This design was run with modified .lib files in place of the original ASAP7 PDK's. Gate delays, capacitances and power were changed (see the excerpt below), so these are not the results of the original ASAP7. The PDK's .lef, .gds and wire RC files are unchanged.

### config.mk
export PLATFORM = asap7
export DESIGN_NAME = sec_countdown
export DESIGN_NICKNAME = d
export VERILOG_FILES = /design/src/rtl/game_pkg.sv /design/src/rtl/sec_countdown.sv
export SDC_FILE = /design/constraint.sdc
export NUM_CORES = 1
export LEC_CHECK = 0
export BUFFER_PORTS_ARGS = -buffer_cell BUFx2_ASAP7_75t_R
export CORE_MARGIN = 1.2
export CORE_UTILIZATION = 49
export CORNER = WC
export DETAILED_ROUTE_END_ITERATION = 16
export PLACE_DENSITY = 0.88
export SYNTH_ARGS = -nofsm -noshare
export SYNTH_HDL_FRONTEND = slang
export SYNTH_SLANG_ARGS = --single-unit
export WC_NLDM_LIB_FILES = /design/modified/asap7sc7p5t_AO_RVT_SS_nldm_211120.lib /design/modified/asap7sc7p5t_INVBUF_RVT_SS_nldm_220122.lib /design/modified/asap7sc7p5t_OA_RVT_SS_nldm_211120.lib /design/modified/asap7sc7p5t_SIMPLE_RVT_SS_nldm_211120.lib /design/modified/asap7sc7p5t_SEQ_RVT_SS_nldm_220123.lib
### constraint.sdc
# times in ps, capacitances in fF
create_clock -name Clk100M -period 270 [get_ports Clk100M]
set_clock_uncertainty 10 [all_clocks]
set_input_delay 27 -clock Clk100M [delete_from_list [all_inputs] [get_ports Clk100M]]
set_output_delay 27 -clock Clk100M [all_outputs]
set_load 1 [all_outputs]
### src/rtl/game_pkg.sv
// Shared types and helpers for the symbol-counting game blocks.
package game_pkg;

    localparam int CNT_W = 8;

    typedef enum logic [1:0] {
        IDLE   = 2'd0,
        ANSWER = 2'd1,
        CHECK  = 2'd2,
        RESULT = 2'd3
    } ans_state_t;

    // Increment that sticks at the all-ones value instead of wrapping.
    function automatic logic [CNT_W-1:0] sat_inc(input logic [CNT_W-1:0] v);
        return (v == {CNT_W{1'b1}}) ? v : v + 1'b1;
    endfunction

    // Decrement that sticks at zero instead of wrapping.
    function automatic logic [CNT_W-1:0] sat_dec(input logic [CNT_W-1:0] v);
        return (v == '0) ? v : v - 1'b1;
    endfunction

endpackage

### src/rtl/sec_countdown.sv
// Whole-second countdown: loadable, decremented by the 1 Hz enable,
// with a same-cycle done pulse on the tick that takes it from 1 to 0.
module sec_countdown
    import game_pkg::*;
(
    input  logic             Clk100M,
    input  logic             Rst_n,
    input  logic             load,
    input  logic [CNT_W-1:0] loadVal,
    input  logic             tick1Hz,
    output logic [CNT_W-1:0] secsLeft,
    output logic             done
);

    // done is combinational so the owner can change state on the final
    // tick itself; the count it is derived from is registered.
    assign done = tick1Hz && (secsLeft == CNT_W'(1));

    // Load has priority; otherwise count down on each tick and rest at zero.
    always_ff @(posedge Clk100M or negedge Rst_n) begin
        if (!Rst_n) begin
            secsLeft <= '0;
        end else if (load) begin
            secsLeft <= loadVal;
        end else if (tick1Hz && (secsLeft != '0)) begin
            secsLeft <= secsLeft - 1'b1;
        end
    end

endmodule

### asap7_excerpts/config.mk
# Excerpt of asap7/config.mk
# The design's config.mk overrides what is set with ?=.
export DONT_USE_CELLS          = *x1p*_ASAP7* *xp*_ASAP7*
export DONT_USE_CELLS          += SDF* ICG*
export PLACE_DENSITY ?= 0.60
export MIN_ROUTING_LAYER       ?= M2
export MIN_CLK_ROUTING_LAYER   ?= M4
export MAX_ROUTING_LAYER       ?= M7
### asap7_excerpts/tech.lef
# Excerpt of asap7/lef/asap7_tech_1x_201209.lef
LAYER M2
  TYPE ROUTING ;
  DIRECTION HORIZONTAL ;
  WIDTH 0.018 ;
  PITCH 0.045 0.036 ;
END M2
LAYER M3
  TYPE ROUTING ;
  DIRECTION VERTICAL ;
  PITCH 0.036 ;
  WIDTH 0.018 ;
END M3
LAYER M4
  TYPE ROUTING ;
  DIRECTION HORIZONTAL ;
  PITCH 0.048 ;
  WIDTH 0.024 ;
END M4
LAYER M5
  TYPE ROUTING ;
  DIRECTION VERTICAL ;
  PITCH 0.048 ;
  WIDTH 0.024 ;
END M5
LAYER M6
  TYPE ROUTING ;
  DIRECTION HORIZONTAL ;
  PITCH 0.064 ;
  WIDTH 0.032 ;
END M6
LAYER M7
  TYPE ROUTING ;
  DIRECTION VERTICAL ;
  PITCH 0.064 ;
  WIDTH 0.032 ;
  TYPE ROUTING ;
  DIRECTION VERTICAL ;
END M7
# Excerpt of asap7/lef/asap7sc7p5t_28_R_1x_220121a.lef
SITE asap7sc7p5t
  CLASS CORE ;
  SIZE 0.054 BY 0.270 ;
END asap7sc7p5t
### asap7_excerpts/setRC.tcl
# Excerpt of asap7/setRC.tcl
# kohm/um and fF/um, for estimates until the routed wires are extracted.
set_layer_rc -layer M2 -resistance 4.62311E-02 -capacitance 1.84542E-01
set_layer_rc -layer M3 -resistance 3.63251E-02 -capacitance 1.53955E-01
set_layer_rc -layer M4 -resistance 2.03083E-02 -capacitance 1.89434E-01
set_layer_rc -layer M5 -resistance 1.93005E-02 -capacitance 1.71593E-01
set_layer_rc -layer M6 -resistance 1.18619E-02 -capacitance 1.76146E-01
set_layer_rc -layer M7 -resistance 1.25311E-02 -capacitance 1.47030E-01
set_wire_rc -signal -resistance 3.23151E-02 -capacitance 1.73323E-01
set_wire_rc -clock -resistance 5.13971E-02 -capacitance 1.44549E-01
### asap7_excerpts/modified/cells.lib
/* modified .lib (not the original values) */
/* Excerpt of the modified library that the flow read. It holds, for a selection of cell families,
   the type with the most total area after synthesis. Some cells of the worst setup path after
   layout are included. Some of that path's arcs have their delay table, with only the index points
   near the path's slews and loads. The other tables are samples, cut to their first index points.
   Units and nominal conditions, the same in each file, are given once. Other cells, attributes and
   tables are omitted. */
/* /design/modified/asap7sc7p5t_AO_RVT_SS_nldm_211120.lib (modified) */
library (asap7sc7p5t_AO_RVT_SS_nldm_211120) {
  delay_model : table_lookup;
  capacitive_load_unit (1,ff);
  leakage_power_unit : "1pW";
  time_unit : "1ps";
  voltage_unit : "1V";
  nom_voltage : 0.63;
  lu_table_template (delay_template_7x7_x1) {
    variable_1 : input_net_transition;
    variable_2 : total_output_net_capacitance;
  }
  power_lut_template (power_template_7x7_x1) {
    variable_1 : input_transition_time;
    variable_2 : total_output_net_capacitance;
  }
  cell (AO21x1_ASAP7_75t_R) {
    area : 0.08748;
    leakage_power () {
      value : 1563.66;
    }
    pin (Y) {
      direction : output;
      function : "(A1 * A2) + (B)";
      timing () {
        related_pin : "A1";
        timing_sense : positive_unate;
        timing_type : combinational;
        cell_rise (delay_template_7x7_x1) {
          index_1 ("5, 10, 20");
          index_2 ("0.72, 1.44");
          values ( \
            "22.568, 27.3703", \
            "23.7228, 28.528", \
            "25.9565, 30.7303" \
          );
        }
      }
      internal_power () {
        related_pin : "B";
        when : "(!A1 * !A2)";
        rise_power (power_template_7x7_x1) {
          index_1 ("5, 10, 20");
          index_2 ("0.72, 1.44, 2.88");
          values ( \
            "0.0693566, 0.0716318, 0.0733706", \
            "0.0673476, 0.0697108, 0.0716139", \
            "0.0636538, 0.0657448, 0.0681125" \
          );
        }
      }
    }
    pin (A1) {
      direction : input;
      capacitance : 0.483636;
      rise_capacitance : 0.483636;
      fall_capacitance : 0.476636;
    }
    pin (A2) {
      direction : input;
      capacitance : 0.496557;
      rise_capacitance : 0.496333;
      fall_capacitance : 0.496557;
    }
    pin (B) {
      direction : input;
      capacitance : 0.497393;
      rise_capacitance : 0.493821;
      fall_capacitance : 0.497393;
    }
  }
}
/* /design/modified/asap7sc7p5t_INVBUF_RVT_SS_nldm_220122.lib (modified) */
library (asap7sc7p5t_INVBUF_RVT_SS_nldm_211120) {
  lu_table_template (delay_template_7x7_x1) {
    variable_1 : input_net_transition;
    variable_2 : total_output_net_capacitance;
  }
  cell (BUFx12f_ASAP7_75t_R) {
    area : 0.26244;
    leakage_power () {
      value : 11428.6;
    }
    pin (Y) {
      direction : output;
      function : "A";
    }
    pin (A) {
      direction : input;
      capacitance : 2.34985;
      rise_capacitance : 2.34985;
      fall_capacitance : 2.34881;
    }
  }
  cell (BUFx2_ASAP7_75t_R) {
    area : 0.0729;
    pin (Y) {
      direction : output;
      function : "A";
      timing () {
        related_pin : "A";
        timing_sense : positive_unate;
        timing_type : combinational;
        cell_rise (delay_template_7x7_x1) {
          index_1 ("5, 10");
          index_2 ("1.44, 2.88");
          values ( \
            "20.0138, 24.3579", \
            "21.5694, 25.933" \
          );
        }
      }
    }
    pin (A) {
      direction : input;
      capacitance : 0.54702;
      rise_capacitance : 0.54702;
      fall_capacitance : 0.546885;
    }
  }
  cell (INVx1_ASAP7_75t_R) {
    area : 0.04374;
    leakage_power () {
      value : 594.013;
    }
    pin (Y) {
      direction : output;
      function : "!A";
      timing () {
        related_pin : "A";
        timing_sense : negative_unate;
        timing_type : combinational;
        cell_rise (delay_template_7x7_x1) {
          index_1 ("10, 20, 40");
          index_2 ("1.44, 2.88");
          values ( \
            "12.6473, 19.7821", \
            "15.4222, 22.573", \
            "20.6562, 28.4175" \
          );
        }
      }
    }
    pin (A) {
      direction : input;
      capacitance : 0.515102;
      rise_capacitance : 0.515102;
      fall_capacitance : 0.51452;
    }
  }
}
/* /design/modified/asap7sc7p5t_OA_RVT_SS_nldm_211120.lib (modified) */
library (asap7sc7p5t_OA_RVT_SS_nldm_211120) {
  lu_table_template (delay_template_7x7_x1) {
    variable_1 : input_net_transition;
    variable_2 : total_output_net_capacitance;
  }
  cell (OA211x2_ASAP7_75t_R) {
    area : 0.11664;
    leakage_power () {
      value : 2087.59;
    }
    pin (Y) {
      direction : output;
      function : "(A1 * B * C) + (A2 * B * C)";
      timing () {
        related_pin : "A1";
        timing_sense : positive_unate;
        timing_type : combinational;
        cell_rise (delay_template_7x7_x1) {
          index_1 ("5, 10, 20");
          index_2 ("1.44, 2.88");
          values ( \
            "35.1855, 41.2533", \
            "36.4759, 42.5288", \
            "39.2299, 45.3005" \
          );
        }
      }
    }
    pin (A1) {
      direction : input;
      capacitance : 0.38464;
      rise_capacitance : 0.382546;
      fall_capacitance : 0.38464;
    }
    pin (A2) {
      direction : input;
      capacitance : 0.409193;
      rise_capacitance : 0.409193;
      fall_capacitance : 0.40881;
    }
    pin (B) {
      direction : input;
      capacitance : 0.310201;
      rise_capacitance : 0.310201;
      fall_capacitance : 0.305945;
    }
    pin (C) {
      direction : input;
      capacitance : 0.318883;
      rise_capacitance : 0.318883;
      fall_capacitance : 0.313029;
    }
  }
}
/* /design/modified/asap7sc7p5t_SIMPLE_RVT_SS_nldm_211120.lib (modified) */
library (asap7sc7p5t_SIMPLE_RVT_SS_nldm_211120) {
  lu_table_template (delay_template_7x7_x1) {
    variable_1 : input_net_transition;
    variable_2 : total_output_net_capacitance;
  }
  power_lut_template (power_template_7x7_x1) {
    variable_1 : input_transition_time;
    variable_2 : total_output_net_capacitance;
  }
  cell (AND2x2_ASAP7_75t_R) {
    area : 0.08748;
    leakage_power () {
      value : 2122.95;
    }
    pin (Y) {
      direction : output;
      function : "(A * B)";
    }
    pin (A) {
      direction : input;
      capacitance : 0.366947;
      rise_capacitance : 0.366947;
      fall_capacitance : 0.358466;
    }
    pin (B) {
      direction : input;
      capacitance : 0.402118;
      rise_capacitance : 0.401708;
      fall_capacitance : 0.402118;
    }
  }
  cell (AND3x1_ASAP7_75t_R) {
    area : 0.08748;
    pin (Y) {
      direction : output;
      function : "(A * B * C)";
      timing () {
        related_pin : "C";
        timing_sense : positive_unate;
        timing_type : combinational;
        cell_rise (delay_template_7x7_x1) {
          index_1 ("10, 20");
          index_2 ("0.72, 1.44");
          values ( \
            "17.69, 20.6388", \
            "18.7292, 21.6642" \
          );
        }
      }
    }
    pin (A) {
      direction : input;
      capacitance : 0.449908;
      rise_capacitance : 0.448578;
      fall_capacitance : 0.449908;
    }
    pin (B) {
      direction : input;
      capacitance : 0.419129;
      rise_capacitance : 0.419129;
      fall_capacitance : 0.411627;
    }
    pin (C) {
      direction : input;
      capacitance : 0.418481;
      rise_capacitance : 0.418481;
      fall_capacitance : 0.409529;
    }
  }
  cell (AND4x1_ASAP7_75t_R) {
    area : 0.10206;
    pin (Y) {
      direction : output;
      function : "(A * B * C * D)";
      timing () {
        related_pin : "C";
        timing_sense : positive_unate;
        timing_type : combinational;
        cell_rise (delay_template_7x7_x1) {
          index_1 ("10, 20, 40");
          index_2 ("0.72, 1.44, 2.88");
          values ( \
            "21.9366, 25.2042, 30.7015", \
            "22.9718, 26.2328, 31.7231", \
            "24.9281, 28.17, 33.6386" \
          );
        }
      }
    }
    pin (A) {
      direction : input;
      capacitance : 0.45351;
      rise_capacitance : 0.45297;
      fall_capacitance : 0.45351;
    }
    pin (B) {
      direction : input;
      capacitance : 0.418972;
      rise_capacitance : 0.418972;
      fall_capacitance : 0.411748;
    }
    pin (C) {
      direction : input;
      capacitance : 0.415993;
      rise_capacitance : 0.415993;
      fall_capacitance : 0.407514;
    }
    pin (D) {
      direction : input;
      capacitance : 0.431714;
      rise_capacitance : 0.431714;
      fall_capacitance : 0.422138;
    }
  }
  cell (NAND2x1_ASAP7_75t_R) {
    area : 0.08748;
    leakage_power () {
      value : 1121.89;
    }
    pin (Y) {
      direction : output;
      function : "(!A) + (!B)";
      timing () {
        related_pin : "A";
        timing_sense : negative_unate;
        timing_type : combinational;
        cell_rise (delay_template_7x7_x1) {
          index_1 ("5, 10, 20");
          index_2 ("0.72, 1.44, 2.88");
          values ( \
            "13.2847, 17.497, 25.7443", \
            "14.7439, 18.9924, 27.2739", \
            "17.8835, 22.1063, 30.3881" \
          );
        }
      }
    }
    pin (A) {
      direction : input;
      capacitance : 0.749168;
      rise_capacitance : 0.749168;
      fall_capacitance : 0.72286;
    }
    pin (B) {
      direction : input;
      capacitance : 0.7488;
      rise_capacitance : 0.748725;
      fall_capacitance : 0.7488;
    }
  }
  cell (NOR2x1_ASAP7_75t_R) {
    area : 0.08748;
    leakage_power () {
      value : 946.771;
    }
    pin (Y) {
      direction : output;
      function : "(!A * !B)";
      timing () {
        related_pin : "A";
        timing_sense : negative_unate;
        timing_type : combinational;
        cell_rise (delay_template_7x7_x1) {
          index_1 ("5, 10, 20");
          index_2 ("0.72, 1.44");
          values ( \
            "8.08793, 10.785", \
            "9.03454, 11.7516", \
            "10.6733, 13.4106" \
          );
        }
      }
    }
    pin (A) {
      direction : input;
      capacitance : 0.874391;
      rise_capacitance : 0.849176;
      fall_capacitance : 0.874391;
    }
    pin (B) {
      direction : input;
      capacitance : 0.888758;
      rise_capacitance : 0.888758;
      fall_capacitance : 0.887156;
    }
  }
  cell (TIEHIx1_ASAP7_75t_R) {
    area : 0.04374;
    leakage_power () {
      value : 1.09466;
    }
    pin (H) {
      direction : output;
      function : "1";
    }
  }
  cell (XNOR2x2_ASAP7_75t_R) {
    area : 0.16038;
    leakage_power () {
      value : 1836.78;
    }
    pin (Y) {
      direction : output;
      function : "(A * B) + (!A * !B)";
      timing () {
        related_pin : "A";
        timing_sense : positive_unate;
        timing_type : combinational;
        when : "B";
        cell_rise (delay_template_7x7_x1) {
          index_1 ("5, 10, 20");
          index_2 ("1.44, 2.88");
          values ( \
            "19.3355, 22.9039", \
            "20.138, 23.7076", \
            "21.7195, 25.2826" \
          );
        }
      }
      internal_power () {
        related_pin : "B";
        when : "!A";
        rise_power (power_template_7x7_x1) {
          index_1 ("5, 10, 20");
          index_2 ("1.44, 2.88");
          values ( \
            "0.303634, 0.307966", \
            "0.300855, 0.305096", \
            "0.298114, 0.30238" \
          );
        }
      }
    }
    pin (A) {
      direction : input;
      capacitance : 1.03752;
      rise_capacitance : 1.03658;
      fall_capacitance : 1.03752;
    }
    pin (B) {
      direction : input;
      capacitance : 0.98761;
      rise_capacitance : 0.98761;
      fall_capacitance : 0.889695;
    }
  }
}
/* /design/modified/asap7sc7p5t_SEQ_RVT_SS_nldm_220123.lib (modified) */
library (asap7sc7p5t_SEQ_RVT_SS_nldm_220123) {
  lu_table_template (delay_template_7x7) {
    variable_1 : input_net_transition;
    variable_2 : total_output_net_capacitance;
  }
  power_lut_template (passive_power_template_7x1) {
    variable_1 : input_transition_time;
  }
  cell (DFFASRHQNx1_ASAP7_75t_R) {
    area : 0.37908;
    leakage_power () {
      value : 3764.13;
    }
    pin (QN) {
      direction : output;
      function : "IQN";
      timing () {
        related_pin : "CLK";
        timing_sense : non_unate;
        timing_type : rising_edge;
        cell_fall (delay_template_7x7) {
          index_1 ("10, 20, 40");
          index_2 ("1.44, 2.88, 5.76, 11.52");
          values ( \
            "54.0154, 62.3925, 74.5087, 93.8029", \
            "56.1855, 64.5655, 76.687, 95.9694", \
            "60.2591, 68.6447, 80.758, 100.061" \
          );
        }
      }
    }
    pin (CLK) {
      direction : input;
      capacitance : 0.433982;
      rise_capacitance : 0.433982;
      fall_capacitance : 0.433396;
      internal_power () {
        when : "(!D * !RESETN * !SETN * !QN)";
        rise_power (passive_power_template_7x1) {
          index_1 ("5, 10");
          values ( \
            "0.2059, 0.204375" \
          );
        }
      }
    }
    pin (D) {
      direction : input;
      capacitance : 0.527811;
      rise_capacitance : 0.527811;
      fall_capacitance : 0.521693;
    }
    pin (RESETN) {
      direction : input;
      capacitance : 0.704025;
      rise_capacitance : 0.704025;
      fall_capacitance : 0.701066;
    }
    pin (SETN) {
      direction : input;
      capacitance : 1.02641;
      rise_capacitance : 1.02641;
      fall_capacitance : 1.0259;
    }
    ff (IQN,IQNN) {
      clear : "!SETN";
      clocked_on : "CLK";
      next_state : "!D";
      preset : "!RESETN";
    }
  }
}
# results with the modified .lib
Cells and area after synthesis, for the excerpt's cell types
- instances and area (library cell ; count ; total area (um2)):
    DFFASRHQNx1 ; 8 ; 3.033
    AO21x1 ; 8 ; 0.700
    XNOR2x2 ; 4 ; 0.642
    AND2x2 ; 6 ; 0.525
    AND4x1 ; 5 ; 0.510
    INVx1 ; 10 ; 0.437
    NAND2x1 ; 4 ; 0.350
    BUFx12f ; 1 ; 0.262
    NOR2x1 ; 2 ; 0.175
    OA211x2 ; 1 ; 0.117
    AND3x1 ; 1 ; 0.087
    TIEHIx1 ; 1 ; 0.044
    other types (9) ; 10 ; 1.298
    total ; 61 ; 8.179

Worst setup path after layout, arc by arc
Loads are pin plus wire capacitance. Wire resistance can move a delay away from a plain table lookup.
- path kind: register to output
- launch clock arrival: 44.1 ps
- arcs (library cell ; pins ; edge in and out ; input wire delay (ps) ; input transition (ps) ; fanout ; load (fF) ; cell delay (ps) ; arrival at the output (ps)):
    DFFASRHQNx1 ; CLK to QN ; rise to fall ; 0.0 ; 18.0 ; 4 ; 3.20 ; 65.3 ; 109.4
    INVx1 ; A to Y ; fall to rise ; 0.4 ; 37.8 ; 3 ; 2.82 ; 27.3 ; 137.0
    AND4x1 ; C to Y ; rise to rise ; 0.3 ; 37.7 ; 1 ; 0.91 ; 25.5 ; 162.8
    AND3x1 ; C to Y ; rise to rise ; 0.1 ; 12.7 ; 1 ; 0.56 ; 17.3 ; 180.2
    BUFx2 ; A to Y ; rise to rise ; 0.0 ; 9.1 ; 1 ; 1.16 ; 20.4 ; 200.7
- arrival: 200.8 ps
- data required time: 233.0 ps
- slack: 32.2 ps

# results with the modified .lib
==> metrics.cfg <==
[synth]
synth.lib_cells_used.distinct = 21
synth_top_cells_by_area = DFFASRHQNx1, AO21x1, XNOR2x2, AND2x2, AND4x1
synthArstFlopShare = 1.00
synthFlopType = DFFASRHQNx1
synth.yosys.warnings = 1
synthDominantAreaCellType = DFFASRHQNx1
syn_area_um2 = 8.18
synth_top_cell_area_share = 0.371
synthesis.instances = 61
synth_sequential_area_ratio = 0.371
yosys_register_bits = 8
syn_avg_cell_area_um2 = 0.134

[worst_hold_path]
worstHoldStart = loadVal[5]
hp-class = primary input to flip-flop

[timing]
fmax_ghz = 4.21
rsz0062_at_grt = no
maxSlewViolCount = 0
layout_min_cycle_time_ps = 238
worstMarginPinSlew_ps = 57.9
final-setup-viol-count = 0
final_min_period_over_clock_period = 0.881
slew_headroom = 0.819
final.setup.tns_ps = 0
hold_viol_final = 0

[power_and_ir_drop]
power-per-cell-area_nw_per_um2 = 6530
ir_drop_v = 0.00161
p_leak_nw = 89.6

[layout]
finalNonFillerCells = 121
layout_top_registers = secsLeft (8)
num-nets-final = 107
synthToLayoutAreaGrowth_pct = 33.7
design_area_um2 = 10.9
flip_flop_count_of_the_largest_register_after_layout = 8
fraction_of_final_layout_cells_with_drive_strength_greater_than_1 = 0.441
largest_register = secsLeft
antenna_cells = 0

[global_route]
grt_pass1_wl_um = 292
gr_usage_total = 0.0565
via_count_of_the_first_global_routing_pass = 678
grt-ovfl-total = 0
grt_max_degree = 11

[placement]
hpwl_um = 142
placement.io_buffers = 20
place.detailed.instances = 115
postPlaceCellArea_um2 = 10.5
place_congestion = 0.477

[route]
wl_m3_um = 82
dr.first_iter.drc_count = 8
remaining_drc_errors = 0
drt_pass1_iterations = 2
wirelength_um = 172
wl_per_cell_um = 1.42
ant_nets = 0
detailroute.wirelength.m4_um = 24
avgViaCountPerCell = 5.60
detail_route.wirelength.m2_um = 54
routed-via-count = 678

[clock_tree]
cts.sink_count = 8
post_cts.repair.setup_buffers = 0
worst_skew_pair.late_latency_ps = 44
clk_pin_slew_worst_paths_ps = 19
clock_root_cell = BUFx2
ctsLongestPathBuffers = 2
holdBufCountCts = 3
cts_resized = 0
tritoncts = done
htree_num_levels = 1
number_of_cts_inserted_buffers = 3

[outcome]
status = finished clean

[floorplanning]
die_y_um = 6.49
die_w_um = 6.49
floorplan.die_area_um2 = 42.1
initial_utilization = 0.541
design.portCount = 21
core_area_um2 = 15.1
row_count = 14

[worst_setup_path]
critical_path_required_ps = 233
crit_end = done
r2r_slack_ps = 48
cp_cell_instances = INVx1 -> AND4x1 -> AND3x1 -> BUFx2
worst-setup-path-type = flip-flop to output pin
timing.critical_path.slowest_stage_cell = DFFASRHQNx1
cp_max_stage_delay_ps = 65
cp-start-kind = flip-flop
worst-r2r-cell-count = 4
critical_register_to_register_path_startpoint = secsLeft[0]$_DFFE_PN0P_
crit_path_max_fanout = 4
worst_setup_path_startpoint = secsLeft[0]$_DFFE_PN0P_
reg2reg_to = secsLeft[4]$_DFFE_PN0P_
critPathArrivalTime_ps = 201
critPathCaptureType = output pin

[job]
timing.max_cap.violations = 0

cells in the mapped netlist, drive strengths merged, types with 2 or more instances:
cell type and number:
AO21 10, INV 10, DFFASRHQN 8, AND2 6, AND4 6, XNOR2 5, NAND2 4, NOR2 2
report_power, final:
group	leakage (nW)	total [mW]	switching, mW	internal (mW)
Sequential	17.9	0.0306	0.00480	0.0258
Clock	2.86	0.0149	0.00878	0.00610
Combinational	68.8	0.0259	0.0127	0.0131
Total	89.6	0.0714	0.0263	0.0450
worst min path at each step:
stage               cells after the start  slack [ps]                 endpoint
finish                                  2           5  secsLeft[5]$_DFFE_PN0P_
global route                            2           4  secsLeft[5]$_DFFE_PN0P_
CTS                                     2           5  secsLeft[5]$_DFFE_PN0P_
detailed placement                      1          28  secsLeft[0]$_DFFE_PN0P_
global placement                        1          27  secsLeft[3]$_DFFE_PN0P_
floorplan                               0         0.3  secsLeft[0]$_DFFE_PN0P_
worst max-delay path: cells and delay by family, from the launching register on:
family	cells	cell delay, ps
and+or+nand+nor	2	43
buffers and inverters	2	48
DFF	1	65
per-layer routing:
| metal | vias up | track usage | part of all wire |
|---|---|---|---|
| M5 | 0 | 0.0369 | 0.064 |
| M1 | 260 | - | - |
| M3 | 52 | 0.111 | 0.48 |
| M7 | - | 0 | 0 |
| M2 | 352 | 0.102 | 0.31 |
| M6 | 0 | 0 | 0 |
| M4 | 14 | 0.0290 | 0.14 |
layout make-up:
cell class	instances	area [um^2]
fill	88	4.17
inverter	10	0.437
sequential	8	3.03
tap	28	0.816
timing repair buffer	23	1.68
tie	8	0.350
multi-input combinational	41	4.40
clock buffer	3	0.219
cells in the final DEF, fill, tap and decap left out, types with 2 or more instances in the layout:
| master | n |
|---|---|
| INVx1 | 10 |
| DFFASRHQNx1 | 8 |
| XNOR2x2 | 4 |
| NAND2x1 | 4 |
| NOR2x1 | 2 |
| TIEHIx1 | 8 |
| AO21x1 | 8 |
| AND2x2 | 6 |
| BUFx2 | 26 |
| AO21x2 | 2 |
| AND4x1 | 5 |
through the flow:
step                utilization  hold slack [ps]  total power [mW]  worst slack, ps
global route              0.724             4.39            0.0746             25.4
finish                    0.724             5.16            0.0714             32.2
CTS                       0.724             5.28            0.0712             35.9
detailed placement        0.695             27.9            0.0561             51.8
global placement          0.695             27.1            0.0552             55.8
floorplan                     -            0.334            0.0494             49.4
cells by family (layout without fill, tap and decap cells):
group | Yosys count | in the layout | synth area share
and+or+nand+nor | 20 | 20 | 0.235
AOI/OAI and AO/OA | 16 | 16 | 0.203
buffers and inverters | 11 | 36 | 0.0856
DFF | 8 | 8 | 0.371
xor gates and xnor gates | 5 | 5 | 0.0998
other | 1 | 8 | 0.00535
(Power assumes the default switching activity.)
